**config.mk**
```make
export PLATFORM = asap7
export DESIGN_NAME = sort_ctrl
export DESIGN_NICKNAME = d
export VERILOG_FILES = /design/src/rtl/sort_pkg.sv /design/src/rtl/sort_ctrl.sv
export SDC_FILE = /design/constraint.sdc
export NUM_CORES = 1
export LEC_CHECK = 0
export BUFFER_PORTS_ARGS = -buffer_cell BUFx4_ASAP7_75t_R
export CORE_MARGIN = 1
export CORE_UTILIZATION = 40
export CORNER = BC
export CTS_CLUSTER_SIZE = 30
export DETAILED_ROUTE_END_ITERATION = 6
export HOLD_SLACK_MARGIN = 12.0
export PLACE_DENSITY = 0.62
export SLEW_MARGIN = 40
export SYNTH_ARGS = -nofsm -noshare
export SYNTH_HDL_FRONTEND = slang
export SYNTH_SLANG_ARGS = --single-unit
```
**constraint.sdc**
```tcl
# times in ps, capacitances in fF
create_clock -name clk_i -period 215 [get_ports clk_i]
set_input_delay 53.75 -clock clk_i [delete_from_list [all_inputs] [get_ports clk_i]]
set_output_delay 53.75 -clock clk_i [all_outputs]
set_load 1 [all_outputs]
```
**src/rtl/sort_pkg.sv**
```systemverilog
// Types and command encodings shared by sort_ctrl and the bubble-sorter core.
// Commands are one-hot-ish {sort,output,clear} triples, one per cycle.
package sort_pkg;

  typedef enum logic [2:0] {
    ST_IDLE,
    ST_CLEAR,
    ST_LOAD,
    ST_START,
    ST_WAIT,
    ST_UNLOAD
  } state_t;

  typedef struct packed {
    logic sort_op;
    logic output_op;
    logic clear_op;
  } sorter_cmd_t;

  localparam sorter_cmd_t CMD_NOP   = '{sort_op: 1'b0, output_op: 1'b0, clear_op: 1'b0};
  localparam sorter_cmd_t CMD_WRITE = '{sort_op: 1'b1, output_op: 1'b0, clear_op: 1'b0};
  localparam sorter_cmd_t CMD_START = '{sort_op: 1'b1, output_op: 1'b1, clear_op: 1'b0};
  localparam sorter_cmd_t CMD_READ  = '{sort_op: 1'b0, output_op: 1'b1, clear_op: 1'b0};
  localparam sorter_cmd_t CMD_CLEAR = '{sort_op: 1'b0, output_op: 1'b0, clear_op: 1'b1};

endpackage

```
**src/rtl/sort_ctrl.sv**
```systemverilog
// Packet loader/unloader for the bubble sorter: WRITE words, START, wait for done, READ back as a stream.
// Commands registered (eop -> START 2 cycles, done -> first src word 2 cycles); sink stalled outside LOAD, source never stalls.
module sort_ctrl
  import sort_pkg::*;
#(
  parameter int DWIDTH = 8,
  parameter int AWIDTH = 4
) (
  input  logic              clk_i,
  input  logic              srst_i,

  input  logic [DWIDTH-1:0] snk_data_i,
  input  logic              snk_startofpacket_i,
  input  logic              snk_endofpacket_i,
  input  logic              snk_valid_i,
  output logic              snk_ready_o,

  output logic [DWIDTH-1:0] src_data_o,
  output logic              src_startofpacket_o,
  output logic              src_endofpacket_o,
  output logic              src_valid_o,

  output logic              sort_op_o,
  output logic              output_op_o,
  output logic              clear_op_o,
  output logic [AWIDTH-1:0] cntr_o,
  output logic [DWIDTH-1:0] data_o,
  input  logic              sort_done_i,
  input  logic [DWIDTH-1:0] data_i
);

  localparam int              MAXLEN   = 2 ** AWIDTH;
  localparam logic [AWIDTH:0] MAXLEN_L = (AWIDTH + 1)'(MAXLEN);
  localparam logic [AWIDTH:0] ONE_L    = (AWIDTH + 1)'(1);

  state_t              state_q, state_d;
  sorter_cmd_t         cmd_q, cmd_d;
  logic [AWIDTH-1:0]   cntr_q, cntr_d;
  logic [DWIDTH-1:0]   wdat_q, wdat_d;
  logic [AWIDTH:0]     idx_q, idx_d;
  logic [AWIDTH:0]     len_q, len_d;
  logic [AWIDTH:0]     rd_idx_q, rd_idx_d;
  logic                in_pkt_q, in_pkt_d;
  logic                ready_q;
  logic                src_vld_q, src_sop_q, src_eop_q;
  logic                accept;
  logic [AWIDTH-1:0]   len_m1;

  assign accept = snk_valid_i & ready_q;
  assign len_m1 = AWIDTH'(len_q - ONE_L);

  always_comb begin
    state_d  = state_q;
    cmd_d    = CMD_NOP;
    cntr_d   = '0;
    wdat_d   = '0;
    idx_d    = idx_q;
    len_d    = len_q;
    rd_idx_d = rd_idx_q;
    in_pkt_d = in_pkt_q;

    case (state_q)
      ST_IDLE: state_d = ST_CLEAR;

      ST_CLEAR: begin
        cmd_d    = CMD_CLEAR;
        idx_d    = '0;
        len_d    = '0;
        in_pkt_d = 1'b0;
        state_d  = ST_LOAD;
      end

      ST_LOAD: begin
        if (accept) begin
          if (snk_startofpacket_i) begin
            // sop always (re)starts the packet at index 0
            cmd_d    = CMD_WRITE;
            wdat_d   = snk_data_i;
            idx_d    = ONE_L;
            in_pkt_d = 1'b1;
            if (snk_endofpacket_i) begin
              len_d    = ONE_L;
              rd_idx_d = '0;
              state_d  = ST_UNLOAD;
            end
          end else if (in_pkt_q) begin
            if (idx_q < MAXLEN_L) begin
              cmd_d  = CMD_WRITE;
              cntr_d = idx_q[AWIDTH-1:0];
              wdat_d = snk_data_i;
              idx_d  = idx_q + ONE_L;
            end
            // Past MAXLEN words are dropped; length saturates
            if (snk_endofpacket_i) begin
              len_d   = (idx_q < MAXLEN_L) ? idx_q + ONE_L : MAXLEN_L;
              state_d = ST_START;
            end
          end
        end
      end

      ST_START: begin
        cmd_d   = CMD_START;
        cntr_d  = len_m1;
        state_d = ST_WAIT;
      end

      ST_WAIT: begin
        if (sort_done_i) begin
          cmd_d    = CMD_READ;
          rd_idx_d = ONE_L;
          state_d  = ST_UNLOAD;
        end
      end

      ST_UNLOAD: begin
        cmd_d    = CMD_READ;
        cntr_d   = rd_idx_q[AWIDTH-1:0];
        rd_idx_d = rd_idx_q + ONE_L;
        if (rd_idx_q + ONE_L == len_q) state_d = ST_CLEAR;
      end

      default: state_d = ST_IDLE;
    endcase
  end

  always_ff @(posedge clk_i) begin
    if (srst_i) begin
      state_q   <= ST_IDLE;
      cmd_q     <= CMD_NOP;
      cntr_q    <= '0;
      wdat_q    <= '0;
      idx_q     <= '0;
      len_q     <= '0;
      rd_idx_q  <= '0;
      in_pkt_q  <= 1'b0;
      ready_q   <= 1'b0;
      src_vld_q <= 1'b0;
      src_sop_q <= 1'b0;
      src_eop_q <= 1'b0;
    end else begin
      state_q   <= state_d;
      cmd_q     <= cmd_d;
      cntr_q    <= cntr_d;
      wdat_q    <= wdat_d;
      idx_q     <= idx_d;
      len_q     <= len_d;
      rd_idx_q  <= rd_idx_d;
      in_pkt_q  <= in_pkt_d;
      ready_q   <= (state_d == ST_LOAD);
      // Sorter returns read data one cycle after the READ command
      src_vld_q <= (cmd_q == CMD_READ);
      src_sop_q <= (cmd_q == CMD_READ) && (cntr_q == '0);
      src_eop_q <= (cmd_q == CMD_READ) && (cntr_q == len_m1);
    end
  end

  assign snk_ready_o         = ready_q;
  assign src_valid_o         = src_vld_q;
  assign src_startofpacket_o = src_sop_q;
  assign src_endofpacket_o   = src_eop_q;
  assign src_data_o          = src_vld_q ? data_i : '0;
  assign sort_op_o           = cmd_q.sort_op;
  assign output_op_o         = cmd_q.output_op;
  assign clear_op_o          = cmd_q.clear_op;
  assign cntr_o              = cntr_q;
  assign data_o              = wdat_q;

endmodule
```
; ---- Word-level counts from Yosys, hierarchy flattened
; Index checks and enable logic that the tools add are counted.
[op_classes]
add_sub_neg = 3
magnitude_cmp = 1
eq_ne = 15
n_mux = 43
bitwise_logic = 3
reduce_logical = 11
[ops]
columns = operator, count
row1 = two-way mux 5 bit, 14
row2 = two-way mux 3 bit, 11
row3 = two-way mux 8 bit, 4
row4 = case mux 5 bit (2 select lines), 2
row5 = case mux 3 bit (6 select lines), 1
row6 = two-way mux 4 bit, 4
row7 = case mux 3 bit (5 select lines), 1
row8 = case mux 5 bit (3 select lines), 1
row9 = "== test 3 x 2 -> 1 bit, second input constant", 4
row10 = case mux 4 bit (3 select lines), 1
row11 = "adder 5 x 1 -> 5 bit, second input constant", 2
row12 = "inequality test 2 bit, second input constant", 4
row13 = AND reduction 4 bit, 2
row14 = "== test 3 bit, second input constant", 2
row15 = "inequality test 3 bit, second input constant", 2
row16 = == test 5 bit, 1
row17 = "less-than comparator 5 bit, second input constant", 1
row18 = AND reduction 5 bit, 1
row19 = == test 4 bit, 1
row20 = zero test 4 bit, 1
row21 = "subtractor 4 x 1 -> 4 bit, second input constant", 1
row22 = "== test 3 x 1 -> 1 bit, second input constant", 1
row23 = zero test 3 bit, 1
row24 = AND reduction 3 bit, 1
row25 = other kinds (9), 12
[totals]
register_bits = 38
in_bits = 22
output_inout_bits = 27
wordCells = 90

; ---- Longest topological paths before layout
; Gate-level depths: netlist of the first run.
[logic_depth]
depth_word = 7
mapped_depth = 7
ltp_nobuf = 5

; ---- Worst setup path before layout of the first run
; Ideal clock, no wire load.
[synth_timing]
path_type = register to register
from = register rd_idx_q[1]
to = register state_q[2]
setup_ps = 10.2
arrival_time_ps = 177.2
required_ps = 204.8
slack_ps = 27.6
path_stages_with_launch = 7
path_buffers = 1
synth_period_minus_slack_ps = 187.4
path_cell_list = DFFHQNx1 -> BUFx6f -> OR4x2 -> AND3x1 -> OR3x1 -> OR5x1 -> OA211x2
[synth_between]
elab_chain_cells = 4
[synth_lines]
columns = item, line
row1 = from (decl), sort_ctrl.sv:42  ; logic [AWIDTH:0] rd_idx_q, rd_idx_d;
row2 = from (signal assigned), sort_ctrl.sv:148  ; rd_idx_q <= rd_idx_d;
row3 = adder 5 x 1 -> 5 bit, sort_ctrl.sv:120  ; if (rd_idx_q + ONE_L == len_q) state_d = ST_CLEAR;
row4 = == test 5 bit, sort_ctrl.sv:120
row5 = two-way mux 3 bit, sort_ctrl.sv:120
row6 = case mux 3 bit (6 select lines), sort_ctrl.sv:62  ; case (state_q)
row7 = to (signal assigned), sort_ctrl.sv:142  ; state_q <= state_d;
row8 = to (decl), sort_ctrl.sv:36  ; state_t state_q, state_d;
; Every way passes these cells.
; A chain may end at the register's enable or synchronous reset.

; ---- Final worst setup path of the first run
[layout_timing]
from = register src_vld_q (netlist: src_valid_o)
to = output src_data_o[2]
[layout_between]
elab_chain_cells = 1
[layout_lines]
columns = item, line
row1 = from (decl), sort_ctrl.sv:45  ; logic src_vld_q, src_sop_q, src_eop_q;
row2 = from (signal assigned), sort_ctrl.sv:152  ; src_vld_q <= (cmd_q == CMD_READ);
row3 = two-way mux 8 bit, sort_ctrl.sv:162  ; assign src_data_o = src_vld_q ? data_i : '0;
row4 = to (decl), sort_ctrl.sv:18  ; output logic [DWIDTH-1:0] src_data_o,
; Every way passes these cells.

==> impl_results.md, run 1 <==
- Status: complete, no violations
- Die width: around 11 µm
- Switching pwr: 185.0 µW
- Io pins: just under 50
- Switching Fraction: 27.21%
- Synthesized net count: between 200 and 300
- Syn_area_per_cell: 0.1239 µm²
- CTS tree: done
- Routed WL: around 570 µm
- Placer Congestion: 0.5610
- DR pass1 iterations: 3
- # fillers: 394
- Clk sinks: 38
- Slew at the pin with the worst max-slew slack: between 60 and 70 ps
- LEAKAGE: around 0.026 µW
- Vias in the first global route: a little over 2000
- Layout cell share with drive strength beyond 1: between 40 and 50%
- Core Util, Final: between 50% and 60%
- Cts repair resizes: 0
- Reg2reg start: state_q[2]
- Via count: between 2000 and 2500
- Critical Path Sink Type: output port
- M4 wire length: a little under 60 µm
- Critical Path Source: src_valid_o
- Hold Startpoint: snk_data_i[7]
- Routed wl M3: approximately 270 µm
- First-pass GRT wire length: around 940 µm
- Antenna-violating nets left: 0
- Max-cap violations: 0
- Fmax: ~5300 MHz
- Synth Warn #: 1
- Reg2reg end: idx_q[3]
- Reg2reg path depth: 5
- Syn-to-layout area delta: 26.67%
- Post-CTS Setup Inserts: 0
- Final Total Pwr: roughly 700 µW
- GRT Resource Usage Total: approximately 6.6%
- Data arrival time of the critical path: 136 ps
- Root Driver: BUFx2
- Worst-path fanout max: 9
- Mean routed wirelength per cell: approximately 1.6 µm
- Pin count of the biggest net entering global routing: 13
- Worst-path clk slew: around 27 ps
- Clk_skew: about 3.0 ps
- Clock power frac: roughly 34%
- M2 WL: between 200 and 250 µm
- Port Buf Inserts: 48
- Row count: 31
- Initial Utilization: about two fifths
- Final setup fails: 0
- Worst hold margin: about 30 ps
- Hold Path End: data_o[7]
- Core Region: 71.86 µm²
- Crit Path Class: reg -> out
- Predominant post-synthesis flop cell: DFFHQNx1
- H-tree depth: 2
- Post-route insts no fill: ~360
- Placed insts: about 350
- Syn Inst Count: 240
- Post-Synthesis Cell Area: between 20 and 30 µm²
- CTS Hold Bufs: 0
- Fin crit share: roughly 90%
- Hold Crit Depth: 2
- PD cells: around 18000 nW/µm²
- Total CTS buffers: 5
- Max Buffers Root-to-Sink: 2
- Max VDD drop: 3.618 mV
- Comb pwr share: between 20 and 25%
- DP HPWL: around 460 µm
- Number of hold violations in the final report: 0
- R2r setup slk: 26 ps
- Number of distinct library cells after synthesis: 33
- Seq pwr share: between 40% and 50%
- Iteration-0 DRC Markers: 52
- Min-delay worst type: in -> reg
- Tmin final: 189.9 ps
- Area of the die: between 100 and 150 µm²
- DRC: 0
- Die H: around 11 µm
- RSZ-0062 raised after global routing: no
- Max-slew violations: 0
- Total grt overflow: 0
- P_int: approximately 500 µW
- Setup TNS: 0 ps
- Startpoint types: flop
- Required time of the critical path: about 160 ps
- # diodes: 0
- Clk Latency, worst-skew pair: 39 ps
- Nets: ~320
- Post-synth ARST share: 0%
- Vias per cell: 6.006
- #FFs+latches synth: 38
- Post-synthesis sequential area ratio: 37.25%
- Relative max-transition margin: 80.92%
power by group through the flow:
stage               Clock [µW]  Sequential [µW]  Combinational (µW)
detailed placement           0              306                 154
floorplan                    0              297                 121
global route               241              296                 161
finish                     231              295                 154
CTS                        233              295                 154
global placement             0              306                 154
cell type report:
cell class	instances	area [µm²]	share of cell area, %
repair buffers	60	5.949	15.79
well taps	62	1.808	4.799
clock buffers	8	1.152	3.057
flip-flops and latches	38	11.08	29.41
inverters	37	1.662	4.412
multi-input cells	154	16.02	42.53
cells in the final DEF (no fill, tap or decap), drive strengths merged, types with 3 or more instances in the layout:
cell type	instances
NOR2	14
OA211	5
AO21	14
AOI21	10
INV	37
OA21	12
AND4	7
AND3	14
OR5	3
BUF	68
OR3	10
XOR2	6
AND2	25
OR2	5
NAND2	7
DFFHQN	38
OR4	4
XNOR2	6
metal layers:
metal  vias up  GRT usage, %  share of wire, %
M2        1106         14.28                40
M3         112         12.83                47
M5           0         2.152               3.1
M6           0             0                 0
M1         914             -                 -
M7           -             0                 0
M4          24         2.721                10
critical path, cell delays in order, from the launching register on:
cell and delay (ps):
DFFHQNx1 39, INVx1 18, AND2x2 21, BUFx4 18
synthesized netlist by cell type (7+ instances only):
master | n | share of area [%]
NAND2x1 | 7 | 2.1
DFFHQNx1 | 38 | 37
NOR2x1 | 14 | 4.1
AOI21x1 | 10 | 3.9
AND3x1 | 14 | 4.1
BUFx2 | 7 | 1.7
INVx1 | 35 | 5.1
OA21x2 | 12 | 4.1
AO21x1 | 14 | 4.1
AND4x1 | 7 | 2.4
OR3x1 | 10 | 2.9
AND2x2 | 25 | 7.4
cells by family after synthesis:
group                  Yosys count  share of synthesized area [%]
AO/OA/AOI/OAI                   51                          18.97
XOR/XNOR                        12                          6.471
buffers and inverters           48                          8.873
flip-flops                      38                          37.25
AND/OR/NAND/NOR                 91                          28.43
worst max-delay path by stage:
| stage | endpoint | depth (start not counted) |
|---|---|---|
| floorplan | state_q[2] | 6 |
| global placement | idx_q[0] | 6 |
| detailed placement | idx_q[0] | 6 |
| CTS | src_data_o[3] | 3 |
| global route | src_data_o[2] | 3 |
| finish | src_data_o[2] | 3 |
registers in the layout, indices dropped and copies added, names as in the netlist:
signal               count
data_o                   8
snk_ready_o              1
rd_idx_q                 5
cntr_o                   4
sort_op_o                1
idx_q                    5
src_valid_o              1
src_startofpacket_o      1
len_q                    5
output_op_o              1
in_pkt_q                 1
src_endofpacket_o        1
state_q                  3
clear_op_o               1
per-stage QoR:
step	area, µm²	setup WS (ps)
floorplan	29.74	27.60
global placement	36.52	17.94
detailed placement	36.52	17.52
CTS	37.67	23.28
global route	37.67	18.14
finish	37.67	25.08
(Power assumes the default switching activity.)
==> run 2: changes to the inputs <==
CORE_ASPECT_RATIO = 1.1   (was unset)
CORE_UTILIZATION = 37   (was 40)
PLACE_DENSITY = 0.58   (was 0.62)
==> run 2 against run 1 <==
  * Register-to-register slack worse by 10 ps
  * Cell area up 0.43%
  * Sequential cell count unchanged
  * Fmax down 4.5%
  * Worst hold slack worse by 0.98 ps
  * Global-route usage down 0.43 points
  * Via count down 2.1%
  * Count of clock-buffer cells in the layout down 1
  * Critical path depth up 3
  * Non-clock buffer count down 2
  * Wire length up 1.4%
==> impl_results.md, run 2 (same netlist as run 1, synthesis figures left out) <==
- M4 wire length: between 50 and 60 µm
- Mean routed wirelength per cell: ~1.6 µm
- Placer Congestion: 0.5180
- PD cells: roughly 19000 nW/µm²
- First-pass GRT wire length: between 900 and 1000 µm
- P_int: 512.3 µW
- Min-delay worst type: in -> reg
- # diodes: 0
- Total CTS buffers: 5
- Final Total Pwr: ~700 µW
- Routed wl M3: roughly 280 µm
- Number of hold violations in the final report: 0
- Antenna-violating nets left: 0
- Startpoint types: flop
- CTS tree: done
- Max-cap violations: 0
- Setup TNS: 0 ps
- Total grt overflow: 0
- Root Driver: BUFx2
- Comb pwr share: between 20% and 30%
- Die H: 11.40 µm
- Initial Utilization: a little under two fifths
- Fmax: 5028 MHz
- M2 WL: 232 µm
- Vias per cell: ~5.8
- Status: complete, no violations
- RSZ-0062 raised after global routing: no
- Clk Latency, worst-skew pair: approximately 40 ps
- Worst-path fanout max: 9
- GRT Resource Usage Total: ~6.1%
- CTS Hold Bufs: 0
- Reg2reg start: state_q[0]
- Required time of the critical path: ~240 ps
- Tmin final: 198.9 ps
- Critical Path Source: state_q[0]
- Switching Fraction: between 20% and 30%
- Io pins: slightly below 50
- DP HPWL: roughly 470 µm
- DRC: 0
- Row count: 34
- Max VDD drop: 5.274 mV
- Nets: roughly 320
- Fin crit share: 92.51%
- Relative max-transition margin: 80.76%
- Max reg flops: 8
- Max Buffers Root-to-Sink: 2
- Switching pwr: ~190 µW
- Port Buf Inserts: between 40 and 50
- Crit Path Class: reg -> reg
- Syn-to-layout area delta: 27.21%
- Final setup fails: 0
- Area of the die: between 100 and 150 µm²
- Final worst slack: 16.11 ps
- Worst-path clk slew: about 29 ps
- Post-CTS Setup Inserts: 0
- Clock power frac: between 30% and 40%
- Pre-CTS setup slack: just under 20 ps
- Core Region: between 70 and 80 µm²
- Clk_skew: approximately 3.9 ps
- Max-slew violations: 0
- Pin count of the biggest net entering global routing: 14
- Routed WL: between 500 and 600 µm
- Commonest non-fill, non-tap cells in the layout: 48 x BUFx4, 38 x DFFHQNx1, 35 x INVx1
- H-tree depth: 2
- Vias in the first global route: 2044
- Critical Path Sink Type: flop
- Hold Startpoint: snk_data_i[4]
- Leading cell type in the layout, fill and taps excluded: BUFx4
- LEAKAGE: roughly 0.026 µW
- Data arrival time of the critical path: ~230 ps
- Die width: around 11 µm
- Slew at the pin with the worst max-slew slack: approximately 60 ps
- Layout cell share with drive strength beyond 1: approximately 44%
- Via count: approximately 2100
- DR pass1 iterations: 2
- Clk sinks: 38
- Seq pwr share: between 40 and 50%
- Cts repair resizes: 0
- Iteration-0 DRC Markers: 29
- # fillers: 427
run 2: path summary, 6_finish.rpt:
kind,cells past startpoint,endpoint,slack (ps)
worst min register to register,1,src_startofpacket_o,41
worst min-delay path,2,data_o[4],29
worst max-delay path,6,idx_q[1],16
worst max register to register,6,idx_q[1],16
run 2: area by class of cell:
type / count / area [µm²] / area share (%)
timing repair buffer: 58 / 5.774 / 15.26
multi-input combinational: 154 / 16.02 / 42.35
tap: 68 / 1.983 / 5.241
clock inverter: 1 / 0.07290 / 0.1927
clock buffer: 7 / 1.239 / 3.276
inverter: 37 / 1.662 / 4.393
sequential: 38 / 11.08 / 29.29
run 2: critical path: stages (launching register included):
cell	delay [ps]
DFFHQNx1	61
INVx1	23
AND3x1	24
AO21x1	31
BUFx3	23
OR2x2	18
AOI21x1	8
run 2: stage by stage:
stage | utilization [%] | cells | hold slack, ps | area (µm²)
finish | 48.61 | 363 | 28.77 | 37.84
global route | 48.61 | 363 | 25.92 | 37.84
CTS | 48.61 | 363 | 27.73 | 37.84
detailed placement | 46.93 | 355 | 43.39 | 36.52
global placement | 46.93 | 355 | 43.34 | 36.52
floorplan | - | 240 | 37.97 | 29.74
run 2: power groups by stage:
stage          sequential [µW]  combinational (µW)  clock (µW)
2_1_floorplan              297                 121           0
3_3_place_gp               308                 145           0
3_5_place_dp               308                 146           0
4_1_cts                    297                 146         262
5_1_grt                    299                 152         269
6_report                   297                 145         258
run 2: routing by layer:
layer  track usage, %  share of wire, %
M7                  0                 0
M6                  0                 0
M4              2.289               8.9
M5              2.237               3.3
M3              12.19                48
M2              13.20                40
